<file path="src/rtl/pic_pkg.sv">
// pic_pkg: shared types and constants for the 8259A-style interrupt scheduler.
//   ack_state_e : INTA handshake state (encoding is visible on ack_state).
//   OCW2 command codes decoded from ocw2[7:5] (R, SL, EOI).
//   id2mask     : one-hot mask for a 3-bit IR id.
package pic_pkg;

  localparam int NUM_IR  = 8;
  localparam int IR_ID_W = 3;

  typedef enum logic [1:0] {
    ST_IDLE = 2'b00,
    ST_ACK1 = 2'b01,
    ST_ACK2 = 2'b11
  } ack_state_e;

  localparam logic [2:0] ROT_AEOI_CLR = 3'b000;
  localparam logic [2:0] NS_EOI       = 3'b001;
  localparam logic [2:0] SP_EOI       = 3'b011;
  localparam logic [2:0] ROT_AEOI_SET = 3'b100;
  localparam logic [2:0] ROT_NS_EOI   = 3'b101;
  localparam logic [2:0] SET_PRIO     = 3'b110;
  localparam logic [2:0] ROT_SP_EOI   = 3'b111;

  function automatic logic [NUM_IR-1:0] id2mask(input logic [IR_ID_W-1:0] id);
    logic [NUM_IR-1:0] one;
    one = {{(NUM_IR-1){1'b0}}, 1'b1};
    return one << id;
  endfunction

endpackage

</file>
<file path="src/rtl/pic_prio_find.sv">
// pic_prio_find: rotating priority encoder.
//   req_i   [7:0] request vector
//   lp_i    [2:0] lowest-priority IR; search starts at lp_i+1 and wraps
//   found_o       at least one request bit set
//   id_o    [2:0] highest-priority set bit (0 when none)
module pic_prio_find
  import pic_pkg::*;
(
  input  logic [NUM_IR-1:0]  req_i,
  input  logic [IR_ID_W-1:0] lp_i,
  output logic               found_o,
  output logic [IR_ID_W-1:0] id_o
);

  always_comb begin
    found_o = 1'b0;
    id_o    = '0;
    for (int k = 0; k < NUM_IR; k++) begin
      logic [IR_ID_W-1:0] idx;
      idx = lp_i + IR_ID_W'(k + 1);
      if (!found_o && req_i[idx]) begin
        found_o = 1'b1;
        id_o    = idx;
      end
    end
  end

endmodule

</file>
<file path="src/rtl/pic_irq_scheduler.sv">
// pic_irq_scheduler: IRR/ISR holding, rotating-priority resolution, INT
// generation, two-pulse INTA sequencing and OCW2 EOI/rotate execution.
//   clk, rst        clock, synchronous active-high reset
//   ir[7:0]         synchronized request lines; imr[7:0] mask (1 = masked)
//   ltim            1 = level-triggered, 0 = edge-triggered
//   aeoi            automatic EOI on the trailing edge of the second INTA
//   vec_base[4:0]   T7..T3 of the returned vector
//   inta_n          synchronized CPU acknowledge (active low)
//   ocw2, ocw2_wr   OCW2 byte and its one-cycle write strobe
//   int_out         registered interrupt request to the CPU
//   vector, vector_valid  {vec_base,id}, valid during the second INTA
//   irr, isr        request / in-service registers
//   ack_state       00 IDLE, 01 ACK1, 11 ACK2
// Build option: define PIC_SFNM_EN to add the sfnm input (special fully
// nested mode: a request at the same level as the in-service top re-interrupts).
module pic_irq_scheduler
  import pic_pkg::*;
#(
  parameter logic [IR_ID_W-1:0] SPURIOUS_ID = 3'd7
) (
  input  logic                clk,
  input  logic                rst,
  input  logic [NUM_IR-1:0]   ir,
  input  logic [NUM_IR-1:0]   imr,
  input  logic                ltim,
  input  logic                aeoi,
  input  logic [4:0]          vec_base,
  input  logic                inta_n,
  input  logic [7:0]          ocw2,
  input  logic                ocw2_wr,
`ifdef PIC_SFNM_EN
  input  logic                sfnm,
`endif
  output logic                int_out,
  output logic [7:0]          vector,
  output logic                vector_valid,
  output logic [NUM_IR-1:0]   irr,
  output logic [NUM_IR-1:0]   isr,
  output logic [1:0]          ack_state
);

  logic [NUM_IR-1:0]  ir_q, irr_q, irr_d, isr_q, isr_d;
  logic [IR_ID_W-1:0] lp_q, lp_d;
  logic               rot_aeoi_q, rot_aeoi_d;
  logic               inta_q;
  ack_state_e         state_q;
  logic [IR_ID_W-1:0] id_q;
  logic               id_real_q;   // id_q names a real IR, not the spurious fallback
  logic               int_q, vv_q;
  logic [7:0]         vector_q;

  // ---------------- priority resolution ----------------
  logic [NUM_IR-1:0]  masked_req;
  logic               cand_found, top_found;
  logic [IR_ID_W-1:0] cand_id, top_id;

  assign masked_req = irr_q & ~imr;

  pic_prio_find u_cand (.req_i(masked_req), .lp_i(lp_q), .found_o(cand_found), .id_o(cand_id));
  pic_prio_find u_top  (.req_i(isr_q),      .lp_i(lp_q), .found_o(top_found),  .id_o(top_id));

  // Rank 0 is the highest priority (the IR just after lp).
  logic [IR_ID_W-1:0] cand_rank, top_rank;
  logic               higher, req_valid;

  assign cand_rank = cand_id - lp_q - 3'd1;
  assign top_rank  = top_id  - lp_q - 3'd1;

`ifdef PIC_SFNM_EN
  assign higher = sfnm ? (cand_rank <= top_rank) : (cand_rank < top_rank);
`else
  assign higher = cand_rank < top_rank;
`endif

  assign req_valid = cand_found && (!top_found || higher);

  // ---------------- INTA edges and events ----------------
  logic inta_fall, inta_rise, ack_fire, aeoi_fire, next_idle;

  assign inta_fall = inta_q & ~inta_n;
  assign inta_rise = ~inta_q & inta_n;
  assign ack_fire  = (state_q == ST_IDLE) && inta_fall && req_valid;
  assign aeoi_fire = (state_q == ST_ACK2) && inta_rise && aeoi && id_real_q;
  assign next_idle = ((state_q == ST_IDLE) && !inta_fall) ||
                     ((state_q == ST_ACK2) && inta_rise);

  // ---------------- OCW2 decode ----------------
  logic [NUM_IR-1:0]  eoi_clr;
  logic               lp_ocw_we;
  logic [IR_ID_W-1:0] lp_ocw_val;
  logic [IR_ID_W-1:0] ocw_l;
  logic               unused_ocw2;

  assign ocw_l       = ocw2[2:0];
  assign unused_ocw2 = ^ocw2[4:3];

  always_comb begin
    eoi_clr    = '0;
    lp_ocw_we  = 1'b0;
    lp_ocw_val = '0;
    rot_aeoi_d = rot_aeoi_q;
    if (ocw2_wr) begin
      case (ocw2[7:5])
        NS_EOI: if (top_found) eoi_clr = id2mask(top_id);
        SP_EOI: eoi_clr = id2mask(ocw_l);
        ROT_NS_EOI: if (top_found) begin
          eoi_clr    = id2mask(top_id);
          lp_ocw_we  = 1'b1;
          lp_ocw_val = top_id;
        end
        ROT_SP_EOI: begin
          eoi_clr    = id2mask(ocw_l);
          lp_ocw_we  = 1'b1;
          lp_ocw_val = ocw_l;
        end
        SET_PRIO: begin
          lp_ocw_we  = 1'b1;
          lp_ocw_val = ocw_l;
        end
        ROT_AEOI_SET: rot_aeoi_d = 1'b1;
        ROT_AEOI_CLR: rot_aeoi_d = 1'b0;
        default: ;
      endcase
    end
  end

  // ---------------- IRR / ISR / lp next state ----------------
  logic [NUM_IR-1:0] ack_mask, aeoi_clr, edge_set;

  assign ack_mask = ack_fire  ? id2mask(cand_id) : '0;
  assign aeoi_clr = aeoi_fire ? id2mask(id_q)    : '0;
  assign edge_set = ir & ~ir_q;

  always_comb begin
    // A fresh edge re-sets a bit cleared by acknowledge; a held level does not.
    if (ltim) irr_d = ir & ~ack_mask;
    else      irr_d = ((irr_q & ~ack_mask) | edge_set) & ir;
    isr_d = (isr_q & ~eoi_clr & ~aeoi_clr) | ack_mask;
    // OCW2 rotation outranks AEOI rotation.
    if (lp_ocw_we)                   lp_d = lp_ocw_val;
    else if (aeoi_fire && rot_aeoi_q) lp_d = id_q;
    else                             lp_d = lp_q;
  end

  always_ff @(posedge clk) begin
    if (rst) begin
      ir_q       <= '0;
      irr_q      <= '0;
      isr_q      <= '0;
      lp_q       <= 3'd7;
      rot_aeoi_q <= 1'b0;
      inta_q     <= 1'b1;
    end else begin
      ir_q       <= ir;
      irr_q      <= irr_d;
      isr_q      <= isr_d;
      lp_q       <= lp_d;
      rot_aeoi_q <= rot_aeoi_d;
      inta_q     <= inta_n;
    end
  end

  // ---------------- INTA FSM ----------------
  always_ff @(posedge clk) begin
    if (rst) begin
      state_q   <= ST_IDLE;
      id_q      <= '0;
      id_real_q <= 1'b0;
      vector_q  <= '0;
      vv_q      <= 1'b0;
      int_q     <= 1'b0;
    end else begin
      int_q <= next_idle && req_valid;
      case (state_q)
        ST_IDLE: if (inta_fall) begin
          id_q      <= req_valid ? cand_id : SPURIOUS_ID;
          id_real_q <= req_valid;
          state_q   <= ST_ACK1;
        end
        ST_ACK1: if (inta_fall) begin
          vector_q <= {vec_base, id_q};
          vv_q     <= 1'b1;
          state_q  <= ST_ACK2;
        end
        ST_ACK2: if (inta_rise) begin
          vv_q    <= 1'b0;
          state_q <= ST_IDLE;
        end
        default: state_q <= ST_IDLE;
      endcase
    end
  end

  assign int_out      = int_q;
  assign vector       = vector_q;
  assign vector_valid = vv_q;
  assign irr          = irr_q;
  assign isr          = isr_q;
  assign ack_state    = state_q;

endmodule

</file>
<file path="config.mk">
export PLATFORM = ihp-sg13g2
export DESIGN_NAME = pic_irq_scheduler
export DESIGN_NICKNAME = d
export VERILOG_FILES = /design/src/rtl/pic_pkg.sv /design/src/rtl/pic_prio_find.sv /design/src/rtl/pic_irq_scheduler.sv
export SDC_FILE = /design/constraint.sdc
export NUM_CORES = 1
export LEC_CHECK = 0
export BUFFER_PORTS_ARGS = -buffer_cell sg13g2_buf_2
export CAP_MARGIN = 20
export CORE_ASPECT_RATIO = 0.5
export CORE_MARGIN = 20
export CORE_UTILIZATION = 29
export CTS_CLUSTER_SIZE = 5
export DETAILED_ROUTE_END_ITERATION = 8
export GPL_TIMING_DRIVEN = 0
export PLACE_DENSITY_LB_ADDON = 0.25
export SLEW_MARGIN = 20
export SYNTH_ARGS = -nofsm -noshare
export SYNTH_HDL_FRONTEND = slang
export SYNTH_HIERARCHICAL = 1
export SYNTH_SLANG_ARGS = --single-unit
export TNS_END_PERCENT = 1
</file>
<file path="constraint.sdc">
create_clock -name clk -period 4.7 [get_ports clk]
set_input_delay 0.94 -clock clk [delete_from_list [all_inputs] [get_ports clk]]
set_output_delay 0.94 -clock clk [all_outputs]
set_load 0.02 [all_outputs]
</file>
; Word-level counts from Yosys, hierarchy flattened
; Cells that the tools add are included.
[totals]
ff_bits = 45
wordCells = 206
out_inout_bits = 28
inputBits = 35
[op_classes]
shifts = 4
n_mux = 87
bitwise = 18
magnitude_cmp = 9
eq_ne = 11
addsub = 11
n_reduce_logical = 54
[ops]
columns = operator, count
row1 = $mux 3, 21
row2 = $and 8x8->8, 7
row3 = $bmux 1 s3, 16
row4 = $mux 8, 5
row5 = $not 8->8, 5
row6 = $mux 1, 36
row7 = $lt 3x4->1 const B, 8
row8 = $shl 1x3->8 const A, 4
row9 = $logic_and 1x1->1, 23
row10 = $logic_not 1->1, 16
row11 = $or 8x8->8, 2
row12 = $pmux 8 s2, 1
row13 = $add 3x3->3 const B, 4
row14 = $eq 3x3->1 const B, 4
row15 = $add 3x2->3 const B, 2
row16 = $mux 2, 3
row17 = $ne 2x2->1 const B, 3
row18 = $pmux 1 s2, 3
row19 = $pmux 2 s3, 1
row20 = $pmux 3 s2, 1
row21 = $reduce_and 2->1, 3
row22 = $reduce_and 3->1, 2
row23 = $reduce_bool 2->1, 3
row24 = $reduce_or 2->1, 3
row25 = 13 further kinds, 18

; Depth between registers and ports, before layout
; Gate-level depths: netlist of run 1.
[depth]
word_depth = 38
mapped_depth = 18
depth_no_buf = 14

; Modules after synthesis
; The synthesis of run 1 kept the hierarchy.
[by_module_without_submodules]
columns = module, seq_area_each_um2, n_inst, area_each_um2, cells_each
row1 = pic_irq_scheduler, 2204.5, 1, 4722.7, 310
row2 = pic_prio_find, 0.0, 2, 1830.5, 135

; Worst setup path before layout of run 1
; No wires, ideal clock.
[synth_timing]
kind = input to register
from = in imr[3]
to = reg isr_q[4] (netlist: isr[4])
path_stages = 18
n_path_buf = 4
t_arrival_ps = 2936
required_ps = 4583
path_slack_ps = 1648
path_cell_list = nor2b_1 -> buf_2 -> mux4_1 -> or3_1 -> a21oi_1 -> nand3_1 -> o21ai_1 -> o21ai_1 -> a22oi_1 -> buf_8 -> nor2b_1 -> a21oi_1 -> xnor2_1 -> nor2_1 -> a221oi_1 -> buf_4 -> buf_8 -> a21o_1
[synth_between]
elab_chain_cells = 34
word_cells_on_any_way = 57
cone_classes = add/sub (2) / order compare (1) / shift (1) / mux (33) / bitwise (3) / reduce/logical (17)
[synth_lines]
columns = element, line
row1 = "start, declared", pic_irq_scheduler.sv:24  ; input logic [NUM_IR-1:0] imr,
row2 = $not 8->8 (*), pic_irq_scheduler.sv:57  ; assign masked_req = irr_q & ~imr;
row3 = $and 8x8->8 (*), pic_irq_scheduler.sv:57
row4 = $bmux 1 s3, pic_prio_find.sv:21  ; if (!found_o && req_i[idx]) begin
row5 = $mux 1 (implied by the code), pic_prio_find.sv:21
row6 = $mux 1, pic_prio_find.sv:21
row7 = $logic_not 1->1, pic_prio_find.sv:21
row8 = $logic_and 1x1->1, pic_prio_find.sv:21
row9 = $mux 1, pic_prio_find.sv:21
row10 = [18 not listed], n/a
row11 = via cand_id[1], pic_irq_scheduler.sv:55  ; logic [IR_ID_W-1:0] cand_id, top_id;
row12 = $sub 3x3->3, pic_irq_scheduler.sv:66  ; assign cand_rank = cand_id - lp_q - 3'd1;
row13 = $sub 3x1->3, pic_irq_scheduler.sv:66
row14 = $lt 3x3->1, pic_irq_scheduler.sv:72  ; assign higher = cand_rank < top_rank;
row15 = $logic_or 1x1->1, pic_irq_scheduler.sv:75  ; assign req_valid = cand_found && (!top_found || higher);
row16 = $logic_and 1x1->1, pic_irq_scheduler.sv:75
row17 = $logic_and 1x1->1, pic_irq_scheduler.sv:82  ; assign ack_fire = (state_q == ST_IDLE) && inta_fall && req_valid;
row18 = $mux 8 (*), pic_irq_scheduler.sv:130  ; assign ack_mask = ack_fire ? id2mask(cand_id) : '0;
row19 = $or 8x8->8 (*), pic_irq_scheduler.sv:138  ; isr_d = (isr_q & ~eoi_clr & ~aeoi_clr) | ack_mask;
row20 = "end signal, assigned", pic_irq_scheduler.sv:156  ; isr_q <= isr_d;
row21 = "end, declared", pic_irq_scheduler.sv:42  ; logic [NUM_IR-1:0] ir_q, irr_q, irr_d, isr_q, isr_d;
; The timed path passes the listed nets; every way through them passes the cells marked *. The select of a mux whose other input is x is not followed.
; A chain may end at the register's enable or synchronous reset.

; Worst setup path after layout of run 1
[layout_timing]
from = reg lp_q[0]
to = reg isr_q[6] (netlist: isr[6])
[layout_between]
elab_chain_cells = 33
word_cells_on_any_way = 118
cone_classes = add/sub (11) / order compare (1) / shift (2) / mux (68) / bitwise (4) / reduce/logical (32)
[layout_lines]
columns = element, line
row1 = "start, declared", pic_irq_scheduler.sv:43  ; logic [IR_ID_W-1:0] lp_q, lp_d;
row2 = "start signal, assigned", pic_irq_scheduler.sv:157  ; lp_q <= lp_d;
row3 = $add 3x1->3, pic_prio_find.sv:20  ; idx = lp_i + IR_ID_W'(k + 1);
row4 = $bmux 1 s3, pic_prio_find.sv:21
row5 = $mux 1 (implied by the code), pic_prio_find.sv:21
row6 = $mux 1, pic_prio_find.sv:21
row7 = $logic_not 1->1, pic_prio_find.sv:21
row8 = $logic_and 1x1->1, pic_prio_find.sv:21
row9 = $mux 1, pic_prio_find.sv:21
row10 = $logic_not 1->1, pic_prio_find.sv:21
row11 = [17 not listed], n/a
row12 = via cand_id[1], pic_irq_scheduler.sv:55
row13 = $sub 3x3->3, pic_irq_scheduler.sv:66
row14 = $sub 3x1->3, pic_irq_scheduler.sv:66
row15 = $lt 3x3->1, pic_irq_scheduler.sv:72
row16 = $logic_or 1x1->1, pic_irq_scheduler.sv:75
row17 = $logic_and 1x1->1, pic_irq_scheduler.sv:75
row18 = $logic_and 1x1->1, pic_irq_scheduler.sv:82
row19 = $mux 8 (*), pic_irq_scheduler.sv:130
row20 = $or 8x8->8 (*), pic_irq_scheduler.sv:138
; Marked as above.

==> results of run 1 <==
==> worst paths after layout <==
check | from | to | depth (start not counted) | slack (ns)
min | vector[0] | vector[0] | 2 | 0.30
max reg2reg | lp_q[0] | isr[6] | 24 | 0.35
max | lp_q[0] | isr[6] | 24 | 0.35
min reg2reg | vector[0] | vector[0] | 2 | 0.30
==> cells by family after synthesis <==
kind of cell | synth area share (%)
AOI/OAI and AO/OA | 17.8
xor gates and xnor gates | 1.39
buffers and inverters | 10.8
DFF | 26.3
muxes | 16.3
other | 0.0866
and+or+nand+nor | 27.3
==> metrics by stage <==
stage | hold WS [ns] | utilization (%) | std cells | power [mW]
after floorplan | 0.294 | - | 624 | 0.853
after global placement | 0.287 | 32.8 | 682 | 0.947
after detailed placement | 0.292 | 33.9 | 725 | 0.966
after CTS | 0.300 | 34.7 | 737 | 1.21
after global routing | 0.320 | 34.7 | 737 | 1.27
final | 0.296 | 34.7 | 737 | 1.21
==> sequential cells by signal, indices dropped and copies added (netlist names) <==
signal and count:
inta_q 1, lp_q 3, id_real_q 1, int_out 1, id_q 3, vector_valid 1
irr 8, rot_aeoi_q 1, isr 8, ack_state 2, vector 8, ir_q 8
==> routing by layer <==
layer / vias to the layer above / routed length [um] / part of all wire [%]
Metal1: 2396 / - / -
Metal2: 2120 / 10700 / 54
Metal3: 103 / 8860 / 44
Metal4: 2 / 425 / 2.1
Metal5: - / 5 / 0.025
==> power by group through the flow <==
stage                     Combinational [mW]  Clock [mW]  Sequential [mW]
after floorplan                        0.286           0            0.567
after global placement                 0.382           0            0.565
after detailed placement               0.405           0            0.561
after CTS                              0.407       0.249            0.556
after global routing                   0.446       0.264            0.558
final                                  0.409       0.242            0.556
==> cell type report <==
cell class              count  area share, %
clock inverters             3          0.167
flip-flops and latches     45           22.6
plain buffers              40           7.41
clock buffers               9           2.17
tie cells                  45           3.34
inverters                  32           1.84
multi-input cells         462           53.9
repair buffers            101           8.58
==> synthesized netlist by cell type, drive strengths merged (22+ instances only) <==
library cell  number
nor3              22
nor2              44
nand2             45
nor2b             38
buf               40
o21ai             47
a21oi             48
inv               32
mux2              34
nand2b            26
a221oi            23
dfrbpq            45
==> cells in the final DEF, fill, tap and decap left out, types with 2 or more instances in the layout <==
cell type | synthesis | routed
nand2_1 | 44 | 44
nor3_1 | 22 | 22
mux2_2 | 16 | 16
dfrbpq_1 | 45 | 45
buf_8 | 15 | 24
a22oi_1 | 17 | 17
a221oi_1 | 23 | 23
nand4_1 | 5 | 5
tiehi | 1 | 45
nand3_1 | 18 | 18
buf_16 | 4 | 4
buf_2 | 8 | 66
inv_2 | 3 | 3
buf_4 | 3 | 3
nor2_1 | 44 | 44
xnor2_1 | 5 | 5
buf_1 | 10 | 53
a21o_1 | 9 | 9
o21ai_1 | 47 | 47
nor2b_1 | 36 | 36
nand3b_1 | 4 | 4
and2_1 | 16 | 16
nand2b_2 | 2 | 2
xor2_1 | 3 | 3
or3_1 | 7 | 7
and3_1 | 10 | 10
mux2_1 | 18 | 18
nor2b_2 | 2 | 2
nor4_1 | 3 | 3
a21oi_1 | 48 | 48
or2_1 | 18 | 18
nand2b_1 | 24 | 24
mux4_1 | 19 | 19
inv_1 | 29 | 32
==> worst max-delay path, delay by kind of cell, from the launching register on <==
| family | cells | cell delay [ns] |
|---|---|---|
| flip-flops | 1 | 0.31 |
| AO/OA/AOI/OAI | 6 | 0.95 |
| multiplexers | 1 | 0.19 |
| buffers and inverters | 12 | 2.21 |
| AND/OR/NAND/NOR | 4 | 0.38 |
| XOR/XNOR | 1 | 0.18 |
==> flow_summary.toml, run 1 <==
[floorplan]
rows = 31
fp.dieW_um = 280
core_um2 = 28100
dieHeight_um = 160
start_util_pct = 29.8
n_tap_cell = 0
die_area_um2 = 44900
num_io_pins = 63

[power_and_ir_drop]
pwr-share-comb_pct = 33.9
p_clk_share_pct = 20.1
p_int_uw = 872
vdd_ir_drop_max_v = 0.00128
power_density_nw_per_um2 = 124
p_sw_uw = 335
seqPwrFrac_pct = 46.1
leakagePower_nw = 1190
power.share.switching_pct = 27.7

[timing]
slew_headroom_pct = 82.1
final-setup-viol-count = 0
min_period_over_period_pct = 92.5
drv_fanout = 0
skew_ns = 0.00236
fmax_ghz = 0.230
layout_setup_ws_ns = 0.351
drv_slew = 0
finalHoldViolCount = 0
period_needed_ns = 4.35
tightest_slew_ns = 0.450
tns_ns = 0
rsz0062_at_grt = "no"

[synthesis]
avgSynthCellArea_um2 = 14.5
synth-main-ff-cell = "dfrbpq_1"
synth_top_area_share_pct = 26.3
postSynthCellCount = 580
synth_seq_area_share_pct = 26.3
yosys.area.top_type = "dfrbpq_1"
yosysWarningCount = 5
synth_seq_cells = 45
synth_area_um2 = 8380
ys_types = 36
ys_top_cells_by_area = "dfrbpq_1, mux4_1, a21oi_1, o21ai_1, buf_8"

[worst_setup_path]
max_stage_delay_ns = 0.34
worstPathArrival_ns = 4.40
crit_type = "flip-flop to flip-flop"
cp-start-kind = "flip-flop"
path_cells = "buf_1, buf_16, buf_1, buf_16, buf_1, buf_2, buf_1, mux4_1, nor2_1, nand3_1, o21ai_1, o21ai_1, a22oi_1, buf_8, buf_1, nor2b_1, a21oi_1, xnor2_1, nor2_1, a221oi_1, buf_4, buf_8, buf_1, a21o_1"
critPathCaptureType = "flip-flop"
path_max_fanout = 8
crit_top_cell = "buf_1"
critPathSlowestCell = "a22oi_1"
worst_ep_required_time_ns = 4.75

[place]
gp_congestion = 0.465
preCtsSetupSlack_ns = 0.489
place_area_um2 = 9540
port_buffers = 58
dp_hpwl_mm = 16.2

[routing]
drtAntennaViolNets = 0
drt-total-wl_mm = 20.0
drc_errors = 0
firstDrtPassIters = 4
vias = 4621
via_per_inst = 6.27
dr.first_iter.drc_count = 194
wire_per_inst_um = 27.1

[clocking]
clockRootBuffer = "buf_8"
holdBufCountCts = 0
cts-resized-gates = 0
cts_tree = "built"
tritoncts.num_buffers = 9
clkTransAtPathRegs_ns = 0.03
cts_sinks = 45
cts_setup_buffers = 0
cts_max_level = 3
clock_path_buffers = 2
clock_latency_ns = 0.18

[layout]
seq_area_um2 = 2200
drive_above_1_share_pct = 16.4
fin_nets = 771
n_fill_cell = 1886
final_area_um2 = 9770
area.growth.synth_to_final_pct = 16.5
antenna_cells = 0
multi_input_area_um2 = 5270

[global_route]
use_metal3_pct = 9.57
metal4_usage_pct = 0
grtUsageTotal_pct = 5.90
metal2_usage_pct = 14.5
grt_first_pass_wirelength_mm = 31.6
grt-ovfl-total = 0
grt_antenna_before_repair = 0
grt_pass1_vias = 4729
grt_max_degree = 9
top_usage_layer = "Metal2"

[run]
maxCapViolations = 0

[worst_hold_path]
hold_path.class = "flip-flop to flip-flop"

[run_status]
status = "completed"
Power figures use the tool's default switching activity.
==> inputs of run 2 (changes only) <==
Settings changed: CORE_UTILIZATION 29 to 65.
==> run 2 against run 1 <==
  * Core utilization grew 46 points
  * Power down 0.17%
  * Count of clock-buffer cells in the layout unchanged
  * Clock skew up 0.0016 ns
  * Sequential power about the same
  * Largest power group unchanged
  * Maximum frequency up 3.0%
  * Die area decreased by 46%
  * Global-route usage up 4.9 points
  * Register-to-register slack better by 0.13 ns
  * Highest routed layer is now Metal4
  * Critical path depth is the same
  * Wire length shrank 4.5%
==> flow_summary.toml, run 2 (synthesized netlist as in run 1, its figures left out) <==
[routing]
drtAntennaViolNets = 0
dr.first_iter.drc_count = 326
drc_errors = 0
drt-total-wl_mm = 19.1
vias = 4689
firstDrtPassIters = 4
via_per_inst = 6.36
wire_per_inst_um = 25.9

[worst_setup_path]
worst_ep_required_time_ns = 4.75
path_max_fanout = 8
cp-start-kind = "flip-flop"
critPathCaptureType = "flip-flop"
crit_type = "flip-flop to flip-flop"
worstPathArrival_ns = 4.28

[power_and_ir_drop]
leakagePower_nw = 220
pwr-share-comb_pct = 34.0
seqPwrFrac_pct = 46.1
vdd_ir_drop_max_v = 0.00265
power_density_nw_per_um2 = 123
power.share.switching_pct = 27.7
p_sw_uw = 334
finalPower_mw = 1.21
p_clk_share_pct = 19.9
p_int_uw = 872

[place]
place_area_um2 = 9540
gp_congestion = 0.526
preCtsSetupSlack_ns = 0.591
port_buffers = 58
dp_hpwl_mm = 15.5

[layout]
fin_nets = 771
final_area_um2 = 9770
fin_util_pct = 80.6
n_fill_cell = 495
final_common_cell = "buf_2"
drive_above_1_share_pct = 16.4
final_cell_mix = "buf_2, buf_1, a21oi_1, o21ai_1"
antenna_cells = 0
area.growth.synth_to_final_pct = 16.5

[timing]
period_needed_ns = 4.22
rsz0062_at_grt = "no"
drv_slew = 0
slew_headroom_pct = 81.0
final-setup-viol-count = 0
tightest_slew_ns = 0.477
min_period_over_period_pct = 89.9
skew_ns = 0.00394
layout_setup_ws_ns = 0.476
tns_ns = 0
fmax_ghz = 0.237
drv_fanout = 0
finalHoldViolCount = 0

[floorplan]
core_um2 = 12100
n_tap_cell = 0
fp.dieW_um = 201
dieHeight_um = 120
start_util_pct = 69.2
die_area_um2 = 24100
rows = 20
num_io_pins = 63

[run_status]
status = "completed"

[global_route]
grt_pass1_vias = 4681
top_usage_layer = "Metal2"
grt-ovfl-total = 0
use_metal3_pct = 17.0
metal2_usage_pct = 27.3
grt_first_pass_wirelength_mm = 30.4
grt_max_degree = 9
metal4_usage_pct = 0.0758
grtUsageTotal_pct = 10.8
grt_antenna_before_repair = 0

[clocking]
clockRootBuffer = "buf_8"
tritoncts.num_buffers = 9
clock_path_buffers = 2
cts-resized-gates = 0
cts_tree = "built"
cts_setup_buffers = 0
cts_max_level = 3
clock_latency_ns = 0.17
clkTransAtPathRegs_ns = 0.03
holdBufCountCts = 0
cts_sinks = 45

[worst_hold_path]
hold_path.class = "flip-flop to flip-flop"

[run]
maxCapViolations = 0
==> run 2: routing by layer <==
metal	wire (um)	part of all wire (%)
Metal2	9710	51
Metal3	8510	45
Metal4	882	4.6
Metal5	0	0
==> run 2: power groups by stage <==
stage / Combinational (mW) / Clock (mW) / Sequential, mW
final: 0.410 / 0.240 / 0.556
after global routing: 0.443 / 0.251 / 0.558
after CTS: 0.401 / 0.240 / 0.556
after detailed placement: 0.399 / 0 / 0.561
after global placement: 0.368 / 0 / 0.565
after floorplan: 0.286 / 0 / 0.567
==> run 2: cell type report <==
cell class                 count  area, um2  share of cell area (%)
clock buffer                   9        212                    2.17
timing repair buffer         101        838                    8.58
tie                           45        327                    3.34
buffer                        40        724                    7.41
multi-input combinational    462       5270                    53.9
sequential                    45       2200                    22.6
inverter                      32        180                    1.84
clock inverter                 3       16.3                   0.167
==> run 2: worst paths after layout <==
| kind | from | end | slack (ns) | cells after the start |
|---|---|---|---|---|
| worst max-delay path | lp_q[0] | isr[6] | 0.48 | 24 |
| worst min-delay path | vector[3] | vector[3] | 0.30 | 2 |
| worst max register to register | lp_q[0] | isr[6] | 0.48 | 24 |
| worst min register to register | vector[3] | vector[3] | 0.30 | 2 |
==> run 2: metrics by stage <==
step,cells,hold slack (ns)
final,737,0.296
after global routing,737,0.318
after floorplan,624,0.294
after CTS,737,0.301
after global placement,682,0.286
after detailed placement,725,0.293
==> run 2: critical path, cell delays in order, from the launching register on <==
cell,delay [ns]
dfrbpq_1,0.30
buf_1,0.29
buf_16,0.15
buf_1,0.28
buf_16,0.16
buf_1,0.19
buf_2,0.14
buf_1,0.17
mux4_1,0.19
nor2_1,0.09
nand3_1,0.10
o21ai_1,0.05
o21ai_1,0.11
a22oi_1,0.26
buf_8,0.15
buf_1,0.20
nand2_2,0.14
nor2_1,0.09
nor2_1,0.06
mux4_1,0.22
a221oi_1,0.18
buf_4,0.17
buf_8,0.09
buf_1,0.17
a21o_1,0.16
==> inputs of run 3 (changes only) <==
Settings changed: CORE_MARGIN 20 to default, CORE_UTILIZATION 65 to 61.
Clock period 4.7 ns to 4.3 ns, I/O delays scaled along.
==> run 3 against run 2 <==
  * Cell count is 0.68% higher
  * Via count is 2.0% higher
  * Sequential share of layout area is 0.096 points lower
  * Flip-flop and latch count stayed put
  * Die area is 1.9% lower
  * First-iteration DRC count is 9.8% lower
==> flow_summary.toml, run 3 (synthesized netlist as in run 1, its figures left out) <==
[run_status]
status = "completed"

[place]
dp_hpwl_mm = 15.3
gp_congestion = 0.503
port_buffers = 58
dpl.cell_count = 725

[floorplan]
start_util_pct = 64.0
rows = 21
fp.dieW_um = 201
core_um2 = 13100
die_area_um2 = 23700
n_tap_cell = 0
num_io_pins = 63
dieHeight_um = 118

[worst_setup_path]
worst_ep_required_time_ns = 4.36
critPathCaptureType = "flip-flop"
crit_type = "flip-flop to flip-flop"
critPathSlowestCell = "dfrbpq_1"
max_stage_delay_ns = 0.30
crit_top_cell = "buf_1"
rrSetupSlack_ns = 0.35
path_max_fanout = 8
worstPathArrival_ns = 4.00
cp-start-kind = "flip-flop"

[global_route]
grt_first_pass_wirelength_mm = 30.3
grt-ovfl-total = 0
grtUsageTotal_pct = 10.9
grt_pass1_vias = 4676
grt_antenna_before_repair = 0
grt_max_degree = 9

[timing]
skew_ns = 0.00537
rsz0062_at_grt = "no"
period_needed_ns = 3.95
min_period_over_period_pct = 91.8
tightest_slew_ns = 0.457
final-setup-viol-count = 0
drv_slew = 0
finalHoldViolCount = 0
fmax_ghz = 0.253
tns_ns = 0
drv_fanout = 0
slew_headroom_pct = 81.8

[layout]
area.growth.synth_to_final_pct = 17.0
drive_above_1_share_pct = 16.7
final_cell_mix = "buf_2, buf_1, a21oi_1, o21ai_1"
antenna_cells = 0
layoutNonFillerInstCount = 742
final_common_cell = "buf_2"
fin_nets = 776
n_fill_cell = 607

[clocking]
clockRootBuffer = "buf_8"
clock_latency_ns = 0.18
holdBufCountCts = 0
cts_tree = "built"
clkTransAtPathRegs_ns = 0.03
tritoncts.num_buffers = 9
clock_path_buffers = 2
cts_sinks = 45
cts_max_level = 3

[routing]
firstDrtPassIters = 5
drc_errors = 0
vias = 4785
drt-total-wl_mm = 19.0
drtAntennaViolNets = 0
via_per_inst = 6.45
wire_per_inst_um = 25.6
dr.first_iter.drc_count = 294

[power_and_ir_drop]
leakagePower_nw = 271
vdd_ir_drop_max_v = 0.00275
power_density_nw_per_um2 = 135
seqPwrFrac_pct = 45.8
p_clk_share_pct = 20.1
p_int_uw = 958
p_sw_uw = 370
pwr-share-comb_pct = 34.2
power.share.switching_pct = 27.9

[worst_hold_path]
hold_path.class = "flip-flop to flip-flop"

[run]
maxCapViolations = 0
==> run 3: changes by cell type in the layout (fill, tap and decap cells not counted) <==
cell and change:
buf_2 +3, buf_1 +2
==> run 3: final timing paths <==
path / start / endpoint / depth (start not counted)
worst max-delay path: lp_q[0] / isr[6] / 25
worst min-delay path: vector[7] / vector[7] / 2
worst max register to register: lp_q[0] / isr[6] / 25
worst min register to register: vector[7] / vector[7] / 2
==> run 3: timing repair <==
item                                    in CTS  in global routing
endpoints found under the setup margin       0                 10
setup buffers                                0                  5
resized for setup                            0                  1
==> run 3: metal layers <==
layer   vias up  track usage (%)  wire, um
Metal4        4                0       800
Metal3      173             17.9      8690
Metal1     2407                -         -
Metal2     2201             26.6      9510
Metal5        -                0        26
==> run 3: cell type report <==
| type | count | area (um2) | share of cell area (%) |
|---|---|---|---|
| Multi-Input combinational cell | 462 | 5270 | 53.7 |
| Sequential cell | 45 | 2200 | 22.5 |
| Inverter | 32 | 180 | 1.83 |
| Clock buffer | 9 | 212 | 2.16 |
| Clock inverter | 3 | 16.3 | 0.166 |
| Timing Repair Buffer | 106 | 880 | 8.97 |
| Tie cell | 45 | 327 | 3.33 |
| Buffer | 40 | 724 | 7.38 |
==> run 3: critical path: cells and delay by family, from the launching register on <==
| family | cells | cell delay (ns) |
|---|---|---|
| flip-flops | 1 | 0.30 |
| multiplexers | 2 | 0.42 |
| buffers and inverters | 13 | 2.02 |
| AO/OA/AOI/OAI | 5 | 0.62 |
| AND/OR/NAND/NOR | 5 | 0.43 |
==> run 3: through the flow <==
stage | utilization (%) | cell area, um2 | setup WS (ns) | power (mW) | hold WS (ns)
6_report | 74.9 | 9810 | 0.354 | 1.33 | 0.298
5_1_grt | 74.9 | 9810 | 0.0577 | 1.39 | 0.315
4_1_cts | 74.5 | 9770 | 0.0931 | 1.32 | 0.300
3_5_place_dp | 72.8 | 9540 | 0.112 | 1.05 | 0.292
3_3_place_gp | 70.4 | 9230 | 0.832 | 1.02 | 0.286
2_1_floorplan | - | 8700 | 1.33 | 0.932 | 0.294
==> run 3: power groups by stage <==
stage	clock (mW)	sequential [mW]	combinational (mW)
after global routing	0.287	0.610	0.491
after floorplan	0	0.620	0.313
after detailed placement	0	0.613	0.435
final	0.266	0.608	0.454
after global placement	0	0.617	0.402
after CTS	0.269	0.608	0.439
